==> config.mk <==
export PLATFORM = ihp-sg13g2
export DESIGN_NAME = vga_tty_writer
export DESIGN_NICKNAME = d
export VERILOG_FILES = /design/src/rtl/vga_tty_pkg.sv /design/src/rtl/vga_tty_cursor.sv /design/src/rtl/vga_tty_writer.sv
export SDC_FILE = /design/constraint.sdc
export NUM_CORES = 1
export LEC_CHECK = 0
export BUFFER_PORTS_ARGS = -buffer_cell sg13g2_buf_2
export CORE_MARGIN = 18
export CORE_UTILIZATION = 45
export DETAILED_ROUTE_END_ITERATION = 7
export GPL_ROUTABILITY_DRIVEN = 0
export GPL_TIMING_DRIVEN = 0
export PLACE_DENSITY = 0.68
export SETUP_SLACK_MARGIN = 0.3
export SYNTH_ARGS = -nofsm -noshare
export SYNTH_HDL_FRONTEND = slang
export SYNTH_SLANG_ARGS = --single-unit
==> constraint.sdc <==
create_clock -name clk -period 1.9 [get_ports clk]
set_input_delay 0.38 -clock clk [delete_from_list [all_inputs] [get_ports clk]]
set_output_delay 0.38 -clock clk [all_outputs]
set_load 0.02 [all_outputs]
==> src/rtl/vga_tty_pkg.sv <==
// +--------------------------------------------------------------------------+
// | Module : vga_tty_pkg                                                     |
// | Desc   : Shared constants and helpers for the VGA terminal writer.       |
// | Rev    : 1.0  initial release                                            |
// +--------------------------------------------------------------------------+
`default_nettype none

package vga_tty_pkg;

  localparam int COLS_DEFAULT = 70;
  localparam int ROWS_DEFAULT = 30;
  localparam int COL_W        = 7;
  localparam int ROW_W        = 5;

  localparam logic [1:0] ST_INIT  = 2'd0;
  localparam logic [1:0] ST_IDLE  = 2'd1;
  localparam logic [1:0] ST_CLEAR = 2'd2;

  localparam logic [7:0] CH_LF    = 8'h0A;
  localparam logic [7:0] CH_CR    = 8'h0D;
  localparam logic [7:0] CH_BS    = 8'h08;
  localparam logic [7:0] CH_SPACE = 8'h20;

  localparam logic [2:0] INIT_FG = 3'd7;
  localparam logic [2:0] INIT_BG = 3'd0;

  function automatic logic is_printable(input logic [7:0] b);
    return (b >= 8'h20) && (b <= 8'h7E);
  endfunction

endpackage

`default_nettype wire

==> src/rtl/vga_tty_cursor.sv <==
// +--------------------------------------------------------------------------+
// | Module : vga_tty_cursor                                                  |
// | Desc   : Cursor row/column counters with advance, backspace and wrap.    |
// | Rev    : 1.0  initial release                                            |
// +--------------------------------------------------------------------------+
`default_nettype none

module vga_tty_cursor
  import vga_tty_pkg::*;
#(
  parameter int COLS = COLS_DEFAULT,
  parameter int ROWS = ROWS_DEFAULT
) (
  input  logic             clk,
  input  logic             rst,
  input  logic             inc,
  input  logic             dec,
  input  logic             cr,
  input  logic             adv,
  output logic [ROW_W-1:0] row,
  output logic [COL_W-1:0] col,
  output logic             at_last_col
);

  localparam logic [COL_W-1:0] LAST_COL = COL_W'(COLS - 1);
  localparam logic [ROW_W-1:0] LAST_ROW = ROW_W'(ROWS - 1);

  logic [ROW_W-1:0] row_q, row_d, next_row;
  logic [COL_W-1:0] col_q, col_d;

  assign at_last_col = (col_q == LAST_COL);
  // No scrolling: the bottom row wraps back to the top of the screen.
  assign next_row    = (row_q == LAST_ROW) ? '0 : row_q + 1'b1;

  always_comb begin
    row_d = row_q;
    col_d = col_q;
    if (adv || (inc && at_last_col)) begin
      row_d = next_row;
      col_d = '0;
    end else if (inc) begin
      col_d = col_q + 1'b1;
    end else if (dec && (col_q != '0)) begin
      col_d = col_q - 1'b1;
    end else if (cr) begin
      col_d = '0;
    end
  end

  always_ff @(posedge clk or posedge rst) begin
    if (rst) begin
      row_q <= '0;
      col_q <= '0;
    end else begin
      row_q <= row_d;
      col_q <= col_d;
    end
  end

  assign row = row_q;
  assign col = col_q;

endmodule

`default_nettype wire

==> src/rtl/vga_tty_writer.sv <==
// +--------------------------------------------------------------------------+
// | Module : vga_tty_writer                                                  |
// | Desc   : Byte-stream terminal writer producing character-memory writes.  |
// |          Define VGA_TTY_INIT_CLEAR_EN to blank the screen after reset.   |
// | Rev    : 1.0  initial release                                            |
// +--------------------------------------------------------------------------+
`default_nettype none

module vga_tty_writer
  import vga_tty_pkg::*;
#(
  parameter int COLS = COLS_DEFAULT,
  parameter int ROWS = ROWS_DEFAULT
) (
  input  logic             clk,
  input  logic             rst,
  input  logic             in_valid,
  output logic             in_ready,
  input  logic [7:0]       in_ascii,
  input  logic [2:0]       in_fg,
  input  logic [2:0]       in_bg,
  output logic             we,
  output logic [ROW_W-1:0] wr_addr,
  output logic [COL_W-1:0] wc_addr,
  output logic [7:0]       w_ascii,
  output logic [2:0]       w_fg_color,
  output logic [2:0]       w_bg_color,
  output logic [ROW_W-1:0] cur_row,
  output logic [COL_W-1:0] cur_col
);

  localparam logic [COL_W-1:0] LAST_COL = COL_W'(COLS - 1);
`ifdef VGA_TTY_INIT_CLEAR_EN
  localparam logic [ROW_W-1:0] LAST_ROW  = ROW_W'(ROWS - 1);
  localparam logic [1:0]       RST_STATE = ST_INIT;
`else
  localparam logic [1:0]       RST_STATE = ST_IDLE;
`endif

  logic [1:0]       state_q, state_d;
  logic [COL_W-1:0] clr_cnt_q, clr_cnt_d;
  logic [2:0]       clr_fg_q, clr_fg_d;
  logic [2:0]       clr_bg_q, clr_bg_d;
  logic             we_q, we_d;
  logic [ROW_W-1:0] wr_addr_q, wr_addr_d;
  logic [COL_W-1:0] wc_addr_q, wc_addr_d;
  logic [7:0]       w_ascii_q, w_ascii_d;
  logic [2:0]       w_fg_q, w_fg_d;
  logic [2:0]       w_bg_q, w_bg_d;
`ifdef VGA_TTY_INIT_CLEAR_EN
  logic [ROW_W-1:0] init_row_q, init_row_d;
`endif

  logic             accept;
  logic             cur_inc, cur_dec, cur_cr, cur_adv;
  logic             cur_last_col;

  vga_tty_cursor #(
    .COLS (COLS),
    .ROWS (ROWS)
  ) u_cursor (
    .clk         (clk),
    .rst         (rst),
    .inc         (cur_inc),
    .dec         (cur_dec),
    .cr          (cur_cr),
    .adv         (cur_adv),
    .row         (cur_row),
    .col         (cur_col),
    .at_last_col (cur_last_col)
  );

  // Gate with rst so the reset state reports not-ready even when it is IDLE.
  assign in_ready = (state_q == ST_IDLE) && !rst;
  assign accept   = in_valid && in_ready;

  always_comb begin
    state_d   = state_q;
    clr_cnt_d = clr_cnt_q;
    clr_fg_d  = clr_fg_q;
    clr_bg_d  = clr_bg_q;
    we_d      = 1'b0;
    wr_addr_d = wr_addr_q;
    wc_addr_d = wc_addr_q;
    w_ascii_d = w_ascii_q;
    w_fg_d    = w_fg_q;
    w_bg_d    = w_bg_q;
    cur_inc   = 1'b0;
    cur_dec   = 1'b0;
    cur_cr    = 1'b0;
    cur_adv   = 1'b0;
`ifdef VGA_TTY_INIT_CLEAR_EN
    init_row_d = init_row_q;
`endif

    case (state_q)
      ST_IDLE: begin
        if (accept) begin
          if (is_printable(in_ascii)) begin
            we_d      = 1'b1;
            wr_addr_d = cur_row;
            wc_addr_d = cur_col;
            w_ascii_d = in_ascii;
            w_fg_d    = in_fg;
            w_bg_d    = in_bg;
            cur_inc   = 1'b1;
            if (cur_last_col) begin
              state_d   = ST_CLEAR;
              clr_cnt_d = '0;
              clr_fg_d  = in_fg;
              clr_bg_d  = in_bg;
            end
          end else if (in_ascii == CH_LF) begin
            cur_adv   = 1'b1;
            state_d   = ST_CLEAR;
            clr_cnt_d = '0;
            clr_fg_d  = in_fg;
            clr_bg_d  = in_bg;
          end else if (in_ascii == CH_CR) begin
            cur_cr = 1'b1;
          end else if ((in_ascii == CH_BS) && (cur_col != '0)) begin
            cur_dec   = 1'b1;
            we_d      = 1'b1;
            wr_addr_d = cur_row;
            wc_addr_d = cur_col - 1'b1;
            w_ascii_d = CH_SPACE;
            w_fg_d    = in_fg;
            w_bg_d    = in_bg;
          end
        end
      end

      // Cursor already sits on the new row, so it doubles as the clear target.
      ST_CLEAR: begin
        we_d      = 1'b1;
        wr_addr_d = cur_row;
        wc_addr_d = clr_cnt_q;
        w_ascii_d = CH_SPACE;
        w_fg_d    = clr_fg_q;
        w_bg_d    = clr_bg_q;
        if (clr_cnt_q == LAST_COL) begin
          state_d   = ST_IDLE;
          clr_cnt_d = '0;
        end else begin
          clr_cnt_d = clr_cnt_q + 1'b1;
        end
      end

`ifdef VGA_TTY_INIT_CLEAR_EN
      ST_INIT: begin
        we_d      = 1'b1;
        wr_addr_d = init_row_q;
        wc_addr_d = clr_cnt_q;
        w_ascii_d = CH_SPACE;
        w_fg_d    = INIT_FG;
        w_bg_d    = INIT_BG;
        if (clr_cnt_q == LAST_COL) begin
          clr_cnt_d  = '0;
          init_row_d = init_row_q + 1'b1;
          if (init_row_q == LAST_ROW) begin
            state_d    = ST_IDLE;
            init_row_d = '0;
          end
        end else begin
          clr_cnt_d = clr_cnt_q + 1'b1;
        end
      end
`endif

      default: state_d = ST_IDLE;
    endcase
  end

  always_ff @(posedge clk or posedge rst) begin
    if (rst) begin
      state_q   <= RST_STATE;
      clr_cnt_q <= '0;
      clr_fg_q  <= '0;
      clr_bg_q  <= '0;
      we_q      <= 1'b0;
      wr_addr_q <= '0;
      wc_addr_q <= '0;
      w_ascii_q <= '0;
      w_fg_q    <= '0;
      w_bg_q    <= '0;
`ifdef VGA_TTY_INIT_CLEAR_EN
      init_row_q <= '0;
`endif
    end else begin
      state_q   <= state_d;
      clr_cnt_q <= clr_cnt_d;
      clr_fg_q  <= clr_fg_d;
      clr_bg_q  <= clr_bg_d;
      we_q      <= we_d;
      wr_addr_q <= wr_addr_d;
      wc_addr_q <= wc_addr_d;
      w_ascii_q <= w_ascii_d;
      w_fg_q    <= w_fg_d;
      w_bg_q    <= w_bg_d;
`ifdef VGA_TTY_INIT_CLEAR_EN
      init_row_q <= init_row_d;
`endif
    end
  end

  assign we         = we_q;
  assign wr_addr    = wr_addr_q;
  assign wc_addr    = wc_addr_q;
  assign w_ascii    = w_ascii_q;
  assign w_fg_color = w_fg_q;
  assign w_bg_color = w_bg_q;

endmodule

`default_nettype wire

**After elaboration in Yosys (flattened, before gate mapping)**

Index checks and enable logic that the tools add are counted.

- Register bits after elaboration: 54
- Word-level logic and storage cells: 124

- $add $sub $neg: 4
- $lt $le $gt $ge: 2
- Equal/unequal tests: 16
- Mux-type cells: 74
- Reductions and logical operators: 16

Operators by type and width:

| cell | count |
|---|---|
| 7-bit 2-to-1 mux | 14 |
| 3-bit 2-to-1 mux | 16 |
| 8-bit 2-to-1 mux | 5 |
| 5-bit 2-to-1 mux | 6 |
| 7-bit one-hot mux with 2 select lines | 2 |
| 8-bit by 4-bit equality test with 1-bit output (second input constant) | 3 |
| 1-bit 2-to-1 mux | 20 |
| 8-bit one-hot mux with 2 select lines | 1 |
| 7-bit by 1-bit adder with 7-bit output (second input constant) | 2 |
| 7-bit equality test (second input constant) | 2 |
| 3-bit one-hot mux with 2 select lines | 2 |
| 4-bit AND reduction | 3 |
| 2-bit 2-to-1 mux | 5 |
| 5-bit one-hot mux with 2 select lines | 1 |
| 8-bit by 6-bit greater-or-equal comparator with 1-bit output (second input constant) | 1 |
| 8-bit by 7-bit <= comparator with 1-bit output (second input constant) | 1 |
| 7-bit nonzero test | 1 |
| 7-bit by 1-bit subtractor with 7-bit output (second input constant) | 1 |
| 1-bit logical AND | 6 |
| 3-bit by 1-bit != test with 1-bit output (second input constant) | 2 |
| 3-bit != test (second input constant) | 2 |
| 5-bit by 1-bit adder with 5-bit output (second input constant) | 1 |
| 5-bit equality test (second input constant) | 1 |
| 5-bit AND reduction | 1 |
| other kinds (11) | 13 |

**Longest topological paths before layout**

Gate-level depths: netlist (run 1).

- Depth after elaboration: 12
- Depth in mapped cells: 8
- Mapped depth without buffers: 7

**Cells and area by module**

A second synthesis (run 1) with hierarchy kept.

- Cell total of the unflattened synthesis: 326
- Area total of the unflattened synthesis: 5591.6 sq um

By module, submodules not included:

| module | times used | cells an instance | area an instance (sq um) | sequential area each (sq um) |
|---|---|---|---|---|
| vga_tty_writer | 1 | 224 | 4054.9 | 2008.5 |
| vga_tty_cursor | 1 | 102 | 1536.7 | 587.9 |

**Worst setup path after synthesis (run 1)**

Ideal clock, no wire load.

- Path type: input to register
- Start point: input rst
- End point: register w_fg_q[0], in the netlist w_fg_color[0]
- Setup time: 122 ps
- Arrival time: 1387 ps
- Data required time: 1778 ps
- Setup slack: 391 ps
- Stages: 8
- Buffers on the path: 1
- Cell sequence: or3_1 > inv_2 > nand2_2 > nor3_2 > a21oi_2 > buf_8 > mux2_1 > mux2_1

- Cells in the longest elaborated chain, start to end: 5

Ends and longest elaborated chain:

| what | line | text |
|---|---|---|
| start: declaration | vga_tty_writer.sv:16 | `input logic rst,` |
| 1-bit zero test (no source line) | - |  |
| 1-bit logical AND | vga_tty_writer.sv:74 | `assign in_ready = (state_q == ST_IDLE) && !rst;` |
| via in_ready | vga_tty_writer.sv:18 | `output logic in_ready,` |
| 1-bit logical AND | vga_tty_writer.sv:75 | `assign accept = in_valid && in_ready;` |
| 2-bit != test (no source line) | - |  |
| 5-bit AND reduction (no source line) | - |  |
| end signal: assignment | vga_tty_writer.sv:198 | `w_fg_q <= w_fg_d;` |
| end: declaration | vga_tty_writer.sv:48 | `logic [2:0] w_fg_q, w_fg_d;` |

The timed path passes the listed nets, and every way through them passes these cells.
A chain may end at the register's enable or synchronous reset.

**Final worst setup path (run 1)**

- Start point: input rst
- End point: register wc_addr_q[4], in the netlist wc_addr[4]

- Cells in the longest elaborated chain, start to end: 5

Ends and longest elaborated chain:

| what | line | text |
|---|---|---|
| 1-bit zero test (no source line) | - |  |
| 1-bit logical AND | vga_tty_writer.sv:74 |  |
| 1-bit logical AND | vga_tty_writer.sv:75 |  |
| 2-bit != test (no source line) | - |  |
| 5-bit AND reduction (no source line) | - |  |
| end signal: assignment | vga_tty_writer.sv:196 | `wc_addr_q <= wc_addr_d;` |
| end: declaration | vga_tty_writer.sv:46 | `logic [COL_W-1:0] wc_addr_q, wc_addr_d;` |

No other way between the ends.

==> impl_metrics.toml, run 1 <==
[sta]
timing.final.hold_violations = 0
final_critical_path_setup_slack_ns = 0.382
min_period_over_period_pct = 79.9
worst_slew_margin_rel_pct = 81.5
timing.final.max_slew_violations = 0
max_clock_freq_mhz = 659
finalSetupViolCount = 0
final.setup_skew_ns = 0.00972
fanout_violations = 0
period_needed_ns = 1.52
worst_slew_pin_slew_ns = 0.465
rsz0062_at_grt = "yes"

[synth]
netlist_instances = 307
yosys.cell_types.count = 39
synth.largest_area_cell = "sg13g2_dfrbpq_1"
synthesis.area_um2 = 5260
netlist.area_leader.share_pct = 49.4
syn_warnings = 1
synth-main-ff-cell = "sg13g2_dfrbpq_1"
synth_nets = 324
synth_top_cells_by_area = "sg13g2_dfrbpq_1, sg13g2_mux2_1, sg13g2_o21ai_1"
synthesis.area_per_instance_um2 = 17.1
synth-seq-area-share_pct = 49.4
number_of_register_bits_inferred_by_synthesis = 53

[setup_path]
critPathRequiredTime_ns = 1.99
cp-end-kind = "flip-flop"
worst_setup_start_kind = "input port"
worst_r2r_endpoint = "w_fg_color[0]"
timing.critical_path.mode_cell = "sg13g2_buf_4"
combined_buffer_and_inverter_count_along_the_critical_path = 4
crit_arrival_ns = 1.60
reg2reg_launch_point = "u_cursor.col[4]"
family_with_the_most_delay_on_the_worst_path = "simple AND/OR/NAND/NOR gates"
critical_path.cell_chain = "buf_2, or3_1, nor3_2, nand4_1, o21ai_1, buf_4, nor2_2, buf_4, buf_4, a221oi_1"
reg2reg_depth = 9
setup.reg_to_reg.worst_slack_ns = 0.39
cell_with_the_largest_stage_delay_on_the_worst_path = "sg13g2_or3_1"
timing.critical_path.slowest_cell_delay_ns = 0.20
crit_type = "in2reg"
crit_fanout = 8

[global_route]
grt_pass1_vias = 2644
antenna_found_initial = 0
grt_pass1_wl_mm = 17.6
grt_use_total_pct = 7.33
global_route.overflow_total = 0
grt_start_max_net_pins = 9

[clock_network]
htree_levels = 3
ctsLongestPathBuffers = 2
cts-hold-fix-buffers = 0
clkSinkCount = 53
clk_latency_ns = 0.23
tritoncts = "done"
cts-buffers-inserted = 9
clkTransAtPathRegs_ns = 0.05
cts-root-buf = "sg13g2_buf_4"

[layout]
n_fill_cell = 655
synthToLayoutAreaGrowth_pct = 18.7
number_of_inserted_diodes = 0
number_of_nets_at_the_end_of_the_flow = 426
finalCoreUtilization_pct = 54.8
drive_above_1_share_pct = 23.7

[routing]
route.metal3.wl_mm = 4.98
remaining_drc_errors = 0
metal4_length_um = 443
route.antenna.remaining_nets = 0
routed_via_density = 6.38
routed_wire_length_per_instance_um = 27.0
drt-total-wl_mm = 11.1
dr_total_vias = 2616
firstDrtPassIters = 4
metal2_length_mm = 5.65
first_iter_violations = 234

[die]
die_w_um = 144
y_dimension_of_the_die_um = 144
well_tap_count = 0
die-area_um2 = 20800
effective_utilization_at_floorplan_pct = 46.2
pin_count = 57
fp-row-count = 28
core-area_um2 = 11400

[pwr]
power.net_switching_mw = 0.641
leakage_nw = 349
power.share.sequential_pct = 63.7
switching_share_pct = 23.0
power.combinational.fraction_pct = 20.9
internal_power_mw = 2.15
ir_worst_vdd_mv = 6.01
cell_area_power_density_nw_per_um2 = 447
power.share.clock_pct = 15.4

[job]
maxCapViolations = 0

[worst_hold_path]
hold_depth = 2
worst_hold_path_type = "reg2reg"
hp-start = "wc_addr[5]"
timing.hold.worst_endpoint = "wc_addr[5]"

[placement]
dp.final_hpwl_mm = 8.64
pre_cts_slack_ns = -0.0951
placement.io_buffers = 55

[run_status]
outcome = "complete, no violations"
## synth_stat cells, drive strengths merged, types with 7 or more instances
| library cell | count |
|---|---|
| a221oi | 10 |
| mux2 | 25 |
| a21oi | 23 |
| nand3 | 14 |
| and2 | 9 |
| o21ai | 27 |
| nor2 | 25 |
| nand2 | 18 |
| buf | 17 |
| nor3 | 11 |
| inv | 18 |
| xnor2 | 7 |
| dfrbpq | 53 |
| nor4 | 7 |
## sequential cells by signal, indices dropped and copies added (netlist names)
register / count
w_bg_color: 3
wc_addr: 7
w_fg_color: 3
wr_addr: 5
u_cursor.col: 7
state_q: 2
u_cursor.row: 5
clr_cnt_q: 7
w_ascii: 7
clr_fg_q: 3
we: 1
clr_bg_q: 3
## power by group through the flow
stage               clock network, mW  registers (mW)  logic (mW)
floorplan                           0            1.85       0.304
global route                    0.483            1.79       0.642
detailed placement                  0            1.80       0.573
global placement                    0            1.80       0.542
finish                          0.429            1.78       0.583
CTS                             0.441            1.78       0.579
## cell families after synthesis
| logic type | after synthesis | share of synthesized area, % |
|---|---|---|
| compound gates | 67 | 13.2 |
| flops | 53 | 49.4 |
| buf+inv | 35 | 4.94 |
| mux | 26 | 9.49 |
| xor+xnor | 7 | 1.93 |
| other cells | 1 | 0.138 |
| simple gates | 118 | 21.0 |
## cell type report
type	count	area [um2]	share of cell area, %
buffer	17	160	2.56
clock buffer	9	131	2.09
clock inverter	3	16.3	0.262
inverter	18	99.8	1.60
multi-input combinational	218	2430	38.9
sequential	53	2600	41.6
tie	1	7.26	0.116
timing repair buffer	91	802	12.8
## worst max path at each step
stage / from / endpoint / slack [ns] / cells after the start
2_1_floorplan: rst / clr_bg_q[0] / 0.38 / 1
3_5_place_dp: in_ascii[6] / w_fg_color[0] / -0.1 / 9
3_3_place_gp: rst / u_cursor.col[3] / -0.04 / 2
6_report: rst / wc_addr[4] / 0.38 / 10
5_1_grt: u_cursor.col[4] / w_fg_color[0] / 0.29 / 9
4_1_cts: state_q[0] / w_fg_color[0] / 0.27 / 9
## tightest hold or removal path, stage by stage, from the launching register on
cell and delay [ns]:
sg13g2_dfrbpq_1 0.18, sg13g2_inv_1 0.03, sg13g2_a221oi_1 0.06
## placed cells by master, fill, tap and decap left out, types with 2 or more instances in the layout
cell type / netlist / layout
sg13g2_buf_2: 3 / 64
sg13g2_dfrbpq_1: 53 / 53
sg13g2_buf_1: 11 / 38
sg13g2_o21ai_1: 27 / 27
sg13g2_nor2_1: 24 / 23
sg13g2_a21oi_1: 22 / 22
sg13g2_mux2_1: 21 / 21
sg13g2_inv_1: 17 / 20
sg13g2_nand2_1: 17 / 17
sg13g2_nand3_1: 14 / 14
sg13g2_buf_4: 2 / 13
sg13g2_a221oi_1: 10 / 10
sg13g2_and2_1: 9 / 9
sg13g2_nor3_1: 9 / 8
sg13g2_xnor2_1: 7 / 7
sg13g2_a21o_1: 6 / 6
sg13g2_or2_1: 6 / 6
sg13g2_nand2b_1: 6 / 6
sg13g2_nand4_1: 5 / 5
sg13g2_and3_1: 4 / 4
sg13g2_nor2b_1: 5 / 4
sg13g2_nor4_1: 6 / 4
sg13g2_mux2_2: 4 / 4
sg13g2_or3_1: 3 / 3
sg13g2_nor4_2: 1 / 3
sg13g2_nor3_2: 2 / 3
sg13g2_nor2_2: 1 / 2
sg13g2_buf_8: 1 / 2
## per-stage QoR
step	power, mW	std cells	TNS (ns)	area, um2	hold WS (ns)
3_3_place_gp	2.34	362	-1.50	5760	0.284
4_1_cts	2.80	403	0	6140	0.311
3_5_place_dp	2.37	388	-0.372	5940	0.288
6_report	2.79	410	0	6240	0.305
5_1_grt	2.92	410	0	6240	0.323
2_1_floorplan	2.16	307	0	5260	0.285
## timing repair
action                                  4_1_cts  5_1_grt
gates cloned                                  0        0
setup buffers                                 3        7
pin swaps                                     2        8
endpoints found under the setup margin       26       31
gates resized for setup                       8       10
## routing by layer
| metal | global-route usage, % | up-vias | part of all wire (%) |
|---|---|---|---|
| Metal5 | 0 | - | 0.045 |
| Metal4 | 0.110 | 2 | 4.0 |
| Metal3 | 11.8 | 82 | 45 |
| Metal2 | 18.2 | 1203 | 51 |
| Metal1 | - | 1329 | - |
Power figures use the tool's default switching activity.
==> run 2, diff against run 1 <==
--- a/config.mk
+++ b/config.mk
@@ -5,13 +5,14 @@
 export SDC_FILE = /design/constraint.sdc
 export NUM_CORES = 1
 export LEC_CHECK = 0
+export ABC_AREA = 1
 export BUFFER_PORTS_ARGS = -buffer_cell sg13g2_buf_2
 export CORE_MARGIN = 18
 export CORE_UTILIZATION = 45
 export DETAILED_ROUTE_END_ITERATION = 7
 export GPL_ROUTABILITY_DRIVEN = 0
 export GPL_TIMING_DRIVEN = 0
-export PLACE_DENSITY = 0.68
+export PLACE_DENSITY = 0.67
 export SETUP_SLACK_MARGIN = 0.3
 export SYNTH_ARGS = -nofsm -noshare
 export SYNTH_HDL_FRONTEND = slang
==> constraint.sdc (replaced) <==
create_clock -name clk -period 1.4 [get_ports clk]
set_input_delay 0.28 -clock clk [delete_from_list [all_inputs] [get_ports clk]]
set_output_delay 0.28 -clock clk [all_outputs]
set_load 0.02 [all_outputs]
==> run 2 against run 1 <==
Flip-flop and latch count unchanged. Via count rose by 12%. Die area rose by 5.0%. Final cell count rose by 29%. Critical path depth is 1 lower. Sequential share of layout area is 7.0 points lower. Count of clock-buffer cells in the layout stayed put. Wire length rose by 11%. Cell area up 21%. Clock power rose by 38%. Setup slack worse by 0.25 ns. Area after synthesis up 6.6%. Largest power group unchanged.
==> impl_metrics.toml, run 2 <==
[run_status]
outcome = "complete, no violations"

[global_route]
global_route.overflow_total = 0
grt_pass1_vias = 2859
antenna_found_initial = 0
grt_start_max_net_pins = 9
grt_use_total_pct = 7.69
grt_pass1_wl_mm = 18.8

[placement]
placement.io_buffers = 55
dp.final_hpwl_mm = 8.74
dp_cells = 462

[pwr]
ir_worst_vdd_mv = 8.46
leakage_nw = 348
report.power.total_mw = 2.76
cell_area_power_density_nw_per_um2 = 366

[synth]
synth.cells.most_frequent = "sg13g2_nand2_1, sg13g2_dfrbpq_1, sg13g2_inv_1"
netlist.area_leader.share_pct = 46.3
most_frequent_cell_after_synthesis = "sg13g2_nand2_1"
synth_comb_area_leader = "simple AND/OR/NAND/NOR gates"
synthesis.area_um2 = 5600
synthesis.area_per_instance_um2 = 14.5
synth_top_cells_by_area = "sg13g2_dfrbpq_1, sg13g2_nand2_1, sg13g2_nand2_2"
synth-main-ff-cell = "sg13g2_dfrbpq_1"
synth.largest_area_cell = "sg13g2_dfrbpq_1"
number_of_register_bits_inferred_by_synthesis = 53
post_synthesis_simple_gate_area_fraction_pct = 34.6
netlist_instances = 387
synth_nets = 404
compound_gate_fraction_of_synth_area_pct = 7.93
synth-seq-area-share_pct = 46.3
yosys.cell_types.count = 27
synth_xor_area_share_pct = 1.81
syn_warnings = 1
synthMuxAreaShare_pct = 0

[setup_path]
crit_arrival_ns = 1.39
worst_setup_start_kind = "flip-flop"
critPathRequiredTime_ns = 1.52
timing.critical_path.mode_cell = "sg13g2_nand3_1"
cell_with_the_largest_stage_delay_on_the_worst_path = "sg13g2_dfrbpq_2"
combined_buffer_and_inverter_count_along_the_critical_path = 2
crit_type = "reg2reg"
cp-end-kind = "flip-flop"
family_with_the_most_delay_on_the_worst_path = "simple AND/OR/NAND/NOR gates"
crit_fanout = 6
critical_path.cell_chain = "nor3_2, nand4_1, buf_1, buf_2, nand3_1, nand2_2, nor2b_2, nand3_1, nand2_1"
timing.critical_path.slowest_cell_delay_ns = 0.20

[sta]
worst_slew_pin_slew_ns = 0.239
worst_slew_margin_rel_pct = 90.5
fin_setup_tns_ns = 0
final.setup_skew_ns = 0.00768
fanout_violations = 0
max_clock_freq_mhz = 790
rsz0062_at_grt = "yes"
timing.final.hold_violations = 0
period_needed_ns = 1.27
finalSetupViolCount = 0
timing.final.max_slew_violations = 0
min_period_over_period_pct = 90.4

[routing]
metal2_length_mm = 6.71
metal4_length_um = 437
firstDrtPassIters = 4
drt-total-wl_mm = 12.3
remaining_drc_errors = 0
routed_via_density = 5.56
first_iter_violations = 156
route.metal3.wl_mm = 5.14
route.antenna.remaining_nets = 0
routed_wire_length_per_instance_um = 23.3
dr_total_vias = 2930

[worst_hold_path]
worst_hold_path_type = "in2reg"

[clock_network]
cts-buffers-inserted = 9
cts-root-buf = "sg13g2_buf_4"
cts-hold-fix-buffers = 0
clk_latency_ns = 0.24
clkSinkCount = 53
ctsLongestPathBuffers = 2
tritoncts = "done"
htree_levels = 3
clkTransAtPathRegs_ns = 0.05

[die]
core-area_um2 = 12200
die_w_um = 148
die-area_um2 = 21800
y_dimension_of_the_die_um = 148
effective_utilization_at_floorplan_pct = 45.9
well_tap_count = 0
pin_count = 57
fp-row-count = 29

[layout]
final_cells = 527
mostFrequentLayoutCells = "sg13g2_nand2_1, sg13g2_buf_2, sg13g2_nand2_2, sg13g2_buf_1, sg13g2_dfrbpq_1"
drive_above_1_share_pct = 36.6
layout.cells.most_common = "sg13g2_nand2_1"
number_of_inserted_diodes = 0
n_fill_cell = 659
number_of_nets_at_the_end_of_the_flow = 543
synthToLayoutAreaGrowth_pct = 34.6

[job]
maxCapViolations = 0
[run 2: changes by cell type in the layout (fill, tap and decap cells not counted), moves of 10 or more]
cell             previous run  this run
sg13g2_nand2_2              1        51
sg13g2_nand2_1             17        89
sg13g2_inv_1               20        37
sg13g2_nor2_2               2        13
sg13g2_buf_1               38        51
sg13g2_mux2_1              21         0
sg13g2_buf_16               0        13
sg13g2_a21oi_1             22         6
sg13g2_nand3_1             14        24
sg13g2_buf_8                2        17
sg13g2_a221oi_1            10         0
[run 2: timing repair]
action	in CTS	in global routing
gates cloned	0	0
resized for setup	67	36
setup endpoints to repair	50	54
pin swaps	28	15
setup buffers	34	19
[run 2: stage by stage]
stage | setup WS [ns] | util [%] | hold WS, ns | cell area (um2)
after detailed placement | -0.396 | 51.2 | 0.283 | 6250
after global placement | 0.0416 | 50.0 | 0.275 | 6110
final | 0.134 | 61.8 | 0.217 | 7540
after CTS | 0.253 | 58.9 | 0.205 | 7190
after global routing | 0.0480 | 61.8 | 0.199 | 7540
after floorplan | 0.283 | - | 0.276 | 5610
[run 2: worst reg2reg max path, stage delays in order, from the launching register on]
cell	delay, ns
sg13g2_dfrbpq_2	0.20
sg13g2_nor3_2	0.12
sg13g2_nand4_1	0.17
sg13g2_buf_1	0.12
sg13g2_buf_2	0.08
sg13g2_nand3_1	0.09
sg13g2_nand2_2	0.08
sg13g2_nor2b_2	0.12
sg13g2_nand3_1	0.12
sg13g2_nand2_1	0.06
[run 2: logic make-up (layout without fill, tap and decap cells)]
logic type,after synthesis,in the layout
AO/OA/AOI/OAI,48,48
XOR/XNOR,7,7
buffers and inverters,52,192
flip-flops,53,53
other,1,1
AND/OR/NAND/NOR,226,226
[run 2: routing by layer]
metal   share of wire (%)  track usage (%)  vias to the layer above
Metal4                3.6                0                        0
Metal3                 42             11.8                       76
Metal5                  0                0                        -
Metal1                  -                -                     1546
Metal2                 55             20.0                     1308
[run 2: layout make-up]
class	count	area, um2	share of cell area (%)
Multi-Input combinational cell	281	2620	34.7
Sequential cell	53	2610	34.6
Timing Repair Buffer	128	1620	21.5
Buffer	11	281	3.73
Inverter	41	254	3.37
Clock buffer	9	131	1.73
Clock inverter	3	16.3	0.217
Tie cell	1	7.26	0.0962
[run 2: worst paths after layout]
check                           startpoint         endpoint  slack, ns  cells past startpoint
max reg2reg                u_cursor.col[1]  u_cursor.col[5]       0.13                      9
max                        u_cursor.col[1]  u_cursor.col[5]       0.13                      9
min in group asynchronous              rst    w_fg_color[0]       0.43                      3
min reg2reg                     wr_addr[1]       wr_addr[1]       0.29                      2
min                               in_bg[0]      clr_bg_q[0]       0.22                      3
max in group asynchronous              rst  u_cursor.row[0]       0.41                      5
[run 2: power breakdown]
group / total, mW / switching, mW / internal (mW)
Clock: 0.591 / 0.347 / 0.244
Combinational: 0.143 / 0.0746 / 0.0684
Sequential: 2.03 / 0.0101 / 2.02
==> run 3, diff against run 2 <==
--- a/config.mk
+++ b/config.mk
@@ -6,7 +6,7 @@
 export NUM_CORES = 1
 export LEC_CHECK = 0
 export ABC_AREA = 1
-export BUFFER_PORTS_ARGS = -buffer_cell sg13g2_buf_2
+export BUFFER_PORTS_ARGS = -buffer_cell sg13g2_buf_4
 export CORE_MARGIN = 18
 export CORE_UTILIZATION = 45
 export DETAILED_ROUTE_END_ITERATION = 7
==> run 3 against run 2 <==
Setup slack better by 0.084 ns. Largest cell class is now sequential cells. Clock power about the same. Final cell count down 1.5%. Fmax up 7.1%. Wire length up 0.15%. Register-to-register slack better by 0.08 ns. Highest routed layer is now Metal5. Sequential power about the same. Die area unchanged.
==> impl_metrics.toml, run 3 (synthesis gave the netlist of run 2 again) <==
[placement]
pre_cts_slack_ns = -0.435
dp.final_hpwl_mm = 8.91
placement.io_buffers = 55
dpl-instance-area_um2 = 6550

[pwr]
power.share.sequential_pct = 73.4
ir_worst_vdd_mv = 9.02
power.combinational.fraction_pct = 5.3
cell_area_power_density_nw_per_um2 = 370
switching_share_pct = 15.5
power.share.clock_pct = 21.3
internal_power_mw = 2.33
leakage_nw = 355
power.net_switching_mw = 0.429

[clock_network]
cts-root-buf = "sg13g2_buf_4"
cts-hold-fix-buffers = 0
cts-buffers-inserted = 9
tritoncts = "done"
clkTransAtPathRegs_ns = 0.06
ctsLongestPathBuffers = 2
clkSinkCount = 53
clk_latency_ns = 0.24
htree_levels = 3

[layout]
number_of_inserted_diodes = 0
finalCoreUtilization_pct = 61.1
mostFrequentLayoutCells = "sg13g2_nand2_1, sg13g2_buf_4, sg13g2_buf_1, sg13g2_dfrbpq_1, sg13g2_nand2_2"
layout.cells.most_common = "sg13g2_nand2_1"
post-route-cell-area_um2 = 7460
drive_above_1_share_pct = 32.6
synthToLayoutAreaGrowth_pct = 33.0
number_of_nets_at_the_end_of_the_flow = 535

[die]
well_tap_count = 0
die_w_um = 148
pin_count = 57
effective_utilization_at_floorplan_pct = 45.9
die-area_um2 = 21800
core-area_um2 = 12200
fp-row-count = 29
y_dimension_of_the_die_um = 148

[global_route]
grt_pass1_vias = 2894
global_route.overflow_total = 0
grtUsagemetal3_pct = 11.8
grt_pass1_wl_mm = 19.1
antenna_found_initial = 0
top_usage_layer = "Metal2"
grt_start_max_net_pins = 9
metal2_usage_pct = 20.4
grt_use_total_pct = 7.82
use_metal4_pct = 0.128

[sta]
rsz0062_at_grt = "yes"
timing.final.max_slew_violations = 0
worst_slew_pin_slew_ns = 0.248
min_period_over_period_pct = 84.4
fanout_violations = 0
finalSetupViolCount = 0
final.setup_skew_ns = 0.0112
max_clock_freq_mhz = 846
worst_slew_margin_rel_pct = 90.1
final_critical_path_setup_slack_ns = 0.218
period_needed_ns = 1.18
timing.final.hold_violations = 0

[routing]
routed_via_density = 5.69
first_iter_violations = 254
drt-total-wl_mm = 12.3
firstDrtPassIters = 4
routed_wire_length_per_instance_um = 23.7
dr_total_vias = 2951
remaining_drc_errors = 0
route.antenna.remaining_nets = 0

[worst_hold_path]
worst_hold_path_type = "in2reg"

[setup_path]
cp-end-kind = "flip-flop"
worst_setup_start_kind = "flip-flop"
critPathRequiredTime_ns = 1.51
crit_fanout = 8
crit_arrival_ns = 1.29
crit_type = "reg2reg"

[job]
maxCapViolations = 0

[run_status]
outcome = "complete, no violations"
## run 3: cell count changes in the layout (fill, tap and decap cells not counted), sizes merged
cell	delta
buf	-8
## run 3: path summary, 6_finish.rpt
| kind | start | end | slack [ns] | cells past startpoint |
|---|---|---|---|---|
| setup / recovery | u_cursor.col[2] | wr_addr[0] | 0.22 | 10 |
| hold / removal | in_bg[0] | clr_bg_q[0] | 0.22 | 3 |
| setup reg to reg | u_cursor.col[2] | wr_addr[0] | 0.22 | 10 |
| hold reg to reg | w_ascii[6] | w_ascii[6] | 0.29 | 2 |
| max in group asynchronous | rst | w_bg_color[1] | 0.39 | 5 |
| min in group asynchronous | rst | wr_addr[1] | 0.44 | 3 |
## run 3: per-stage QoR
step	setup TNS, ns	total power [mW]	instances	hold slack, ns
2_1_floorplan	0	2.11	387	0.276
3_5_place_dp	-10.14	2.18	461	0.282
3_3_place_gp	0	2.17	442	0.279
6_report	0	2.76	519	0.221
4_1_cts	0	2.77	500	0.209
5_1_grt	0	2.84	519	0.200
## run 3: power groups by stage
stage | sequential (mW) | combinational [mW] | clock, mW
CTS | 2.03 | 0.146 | 0.596
detailed placement | 2.05 | 0.130 | 0
finish | 2.03 | 0.146 | 0.588
floorplan | 2.06 | 0.0542 | 0
global route | 2.02 | 0.159 | 0.662
global placement | 2.05 | 0.121 | 0
## run 3: final cells by class
class,instances,area (um2)
fillers,648,4750
inverters,41,243
tie cells,1,7.26
plain buffers,11,281
clock buffers,9,131
clock inverters,3,16.3
multi-input cells,281,2550
repair buffers,120,1610
flip-flops and latches,53,2610
## run 3: per-layer routing
layer,share of wire (%),up-vias,wire [um]
Metal1,-,1526,-
Metal2,54,1309,6610
Metal3,42,114,5190
Metal4,4.1,2,509
Metal5,0.032,-,4
## run 3: what timing repair did
| item | CTS | global route |
|---|---|---|
| pin swaps | 19 | 16 |
| resized for setup | 43 | 24 |
| endpoints found under the setup margin | 53 | 57 |
| setup buffers | 27 | 19 |
## run 3: critical path, stage by stage, from the launching register on
cell and delay, ns:
sg13g2_dfrbpq_2 0.23, sg13g2_nor3_2 0.11, sg13g2_nand4_1 0.14, sg13g2_nand2_1 0.07, sg13g2_nand3_1 0.11, sg13g2_nand2_2 0.05
sg13g2_buf_8 0.11, sg13g2_buf_16 0.09, sg13g2_buf_16 0.07, sg13g2_nand2_2 0.04, sg13g2_o21ai_1 0.04
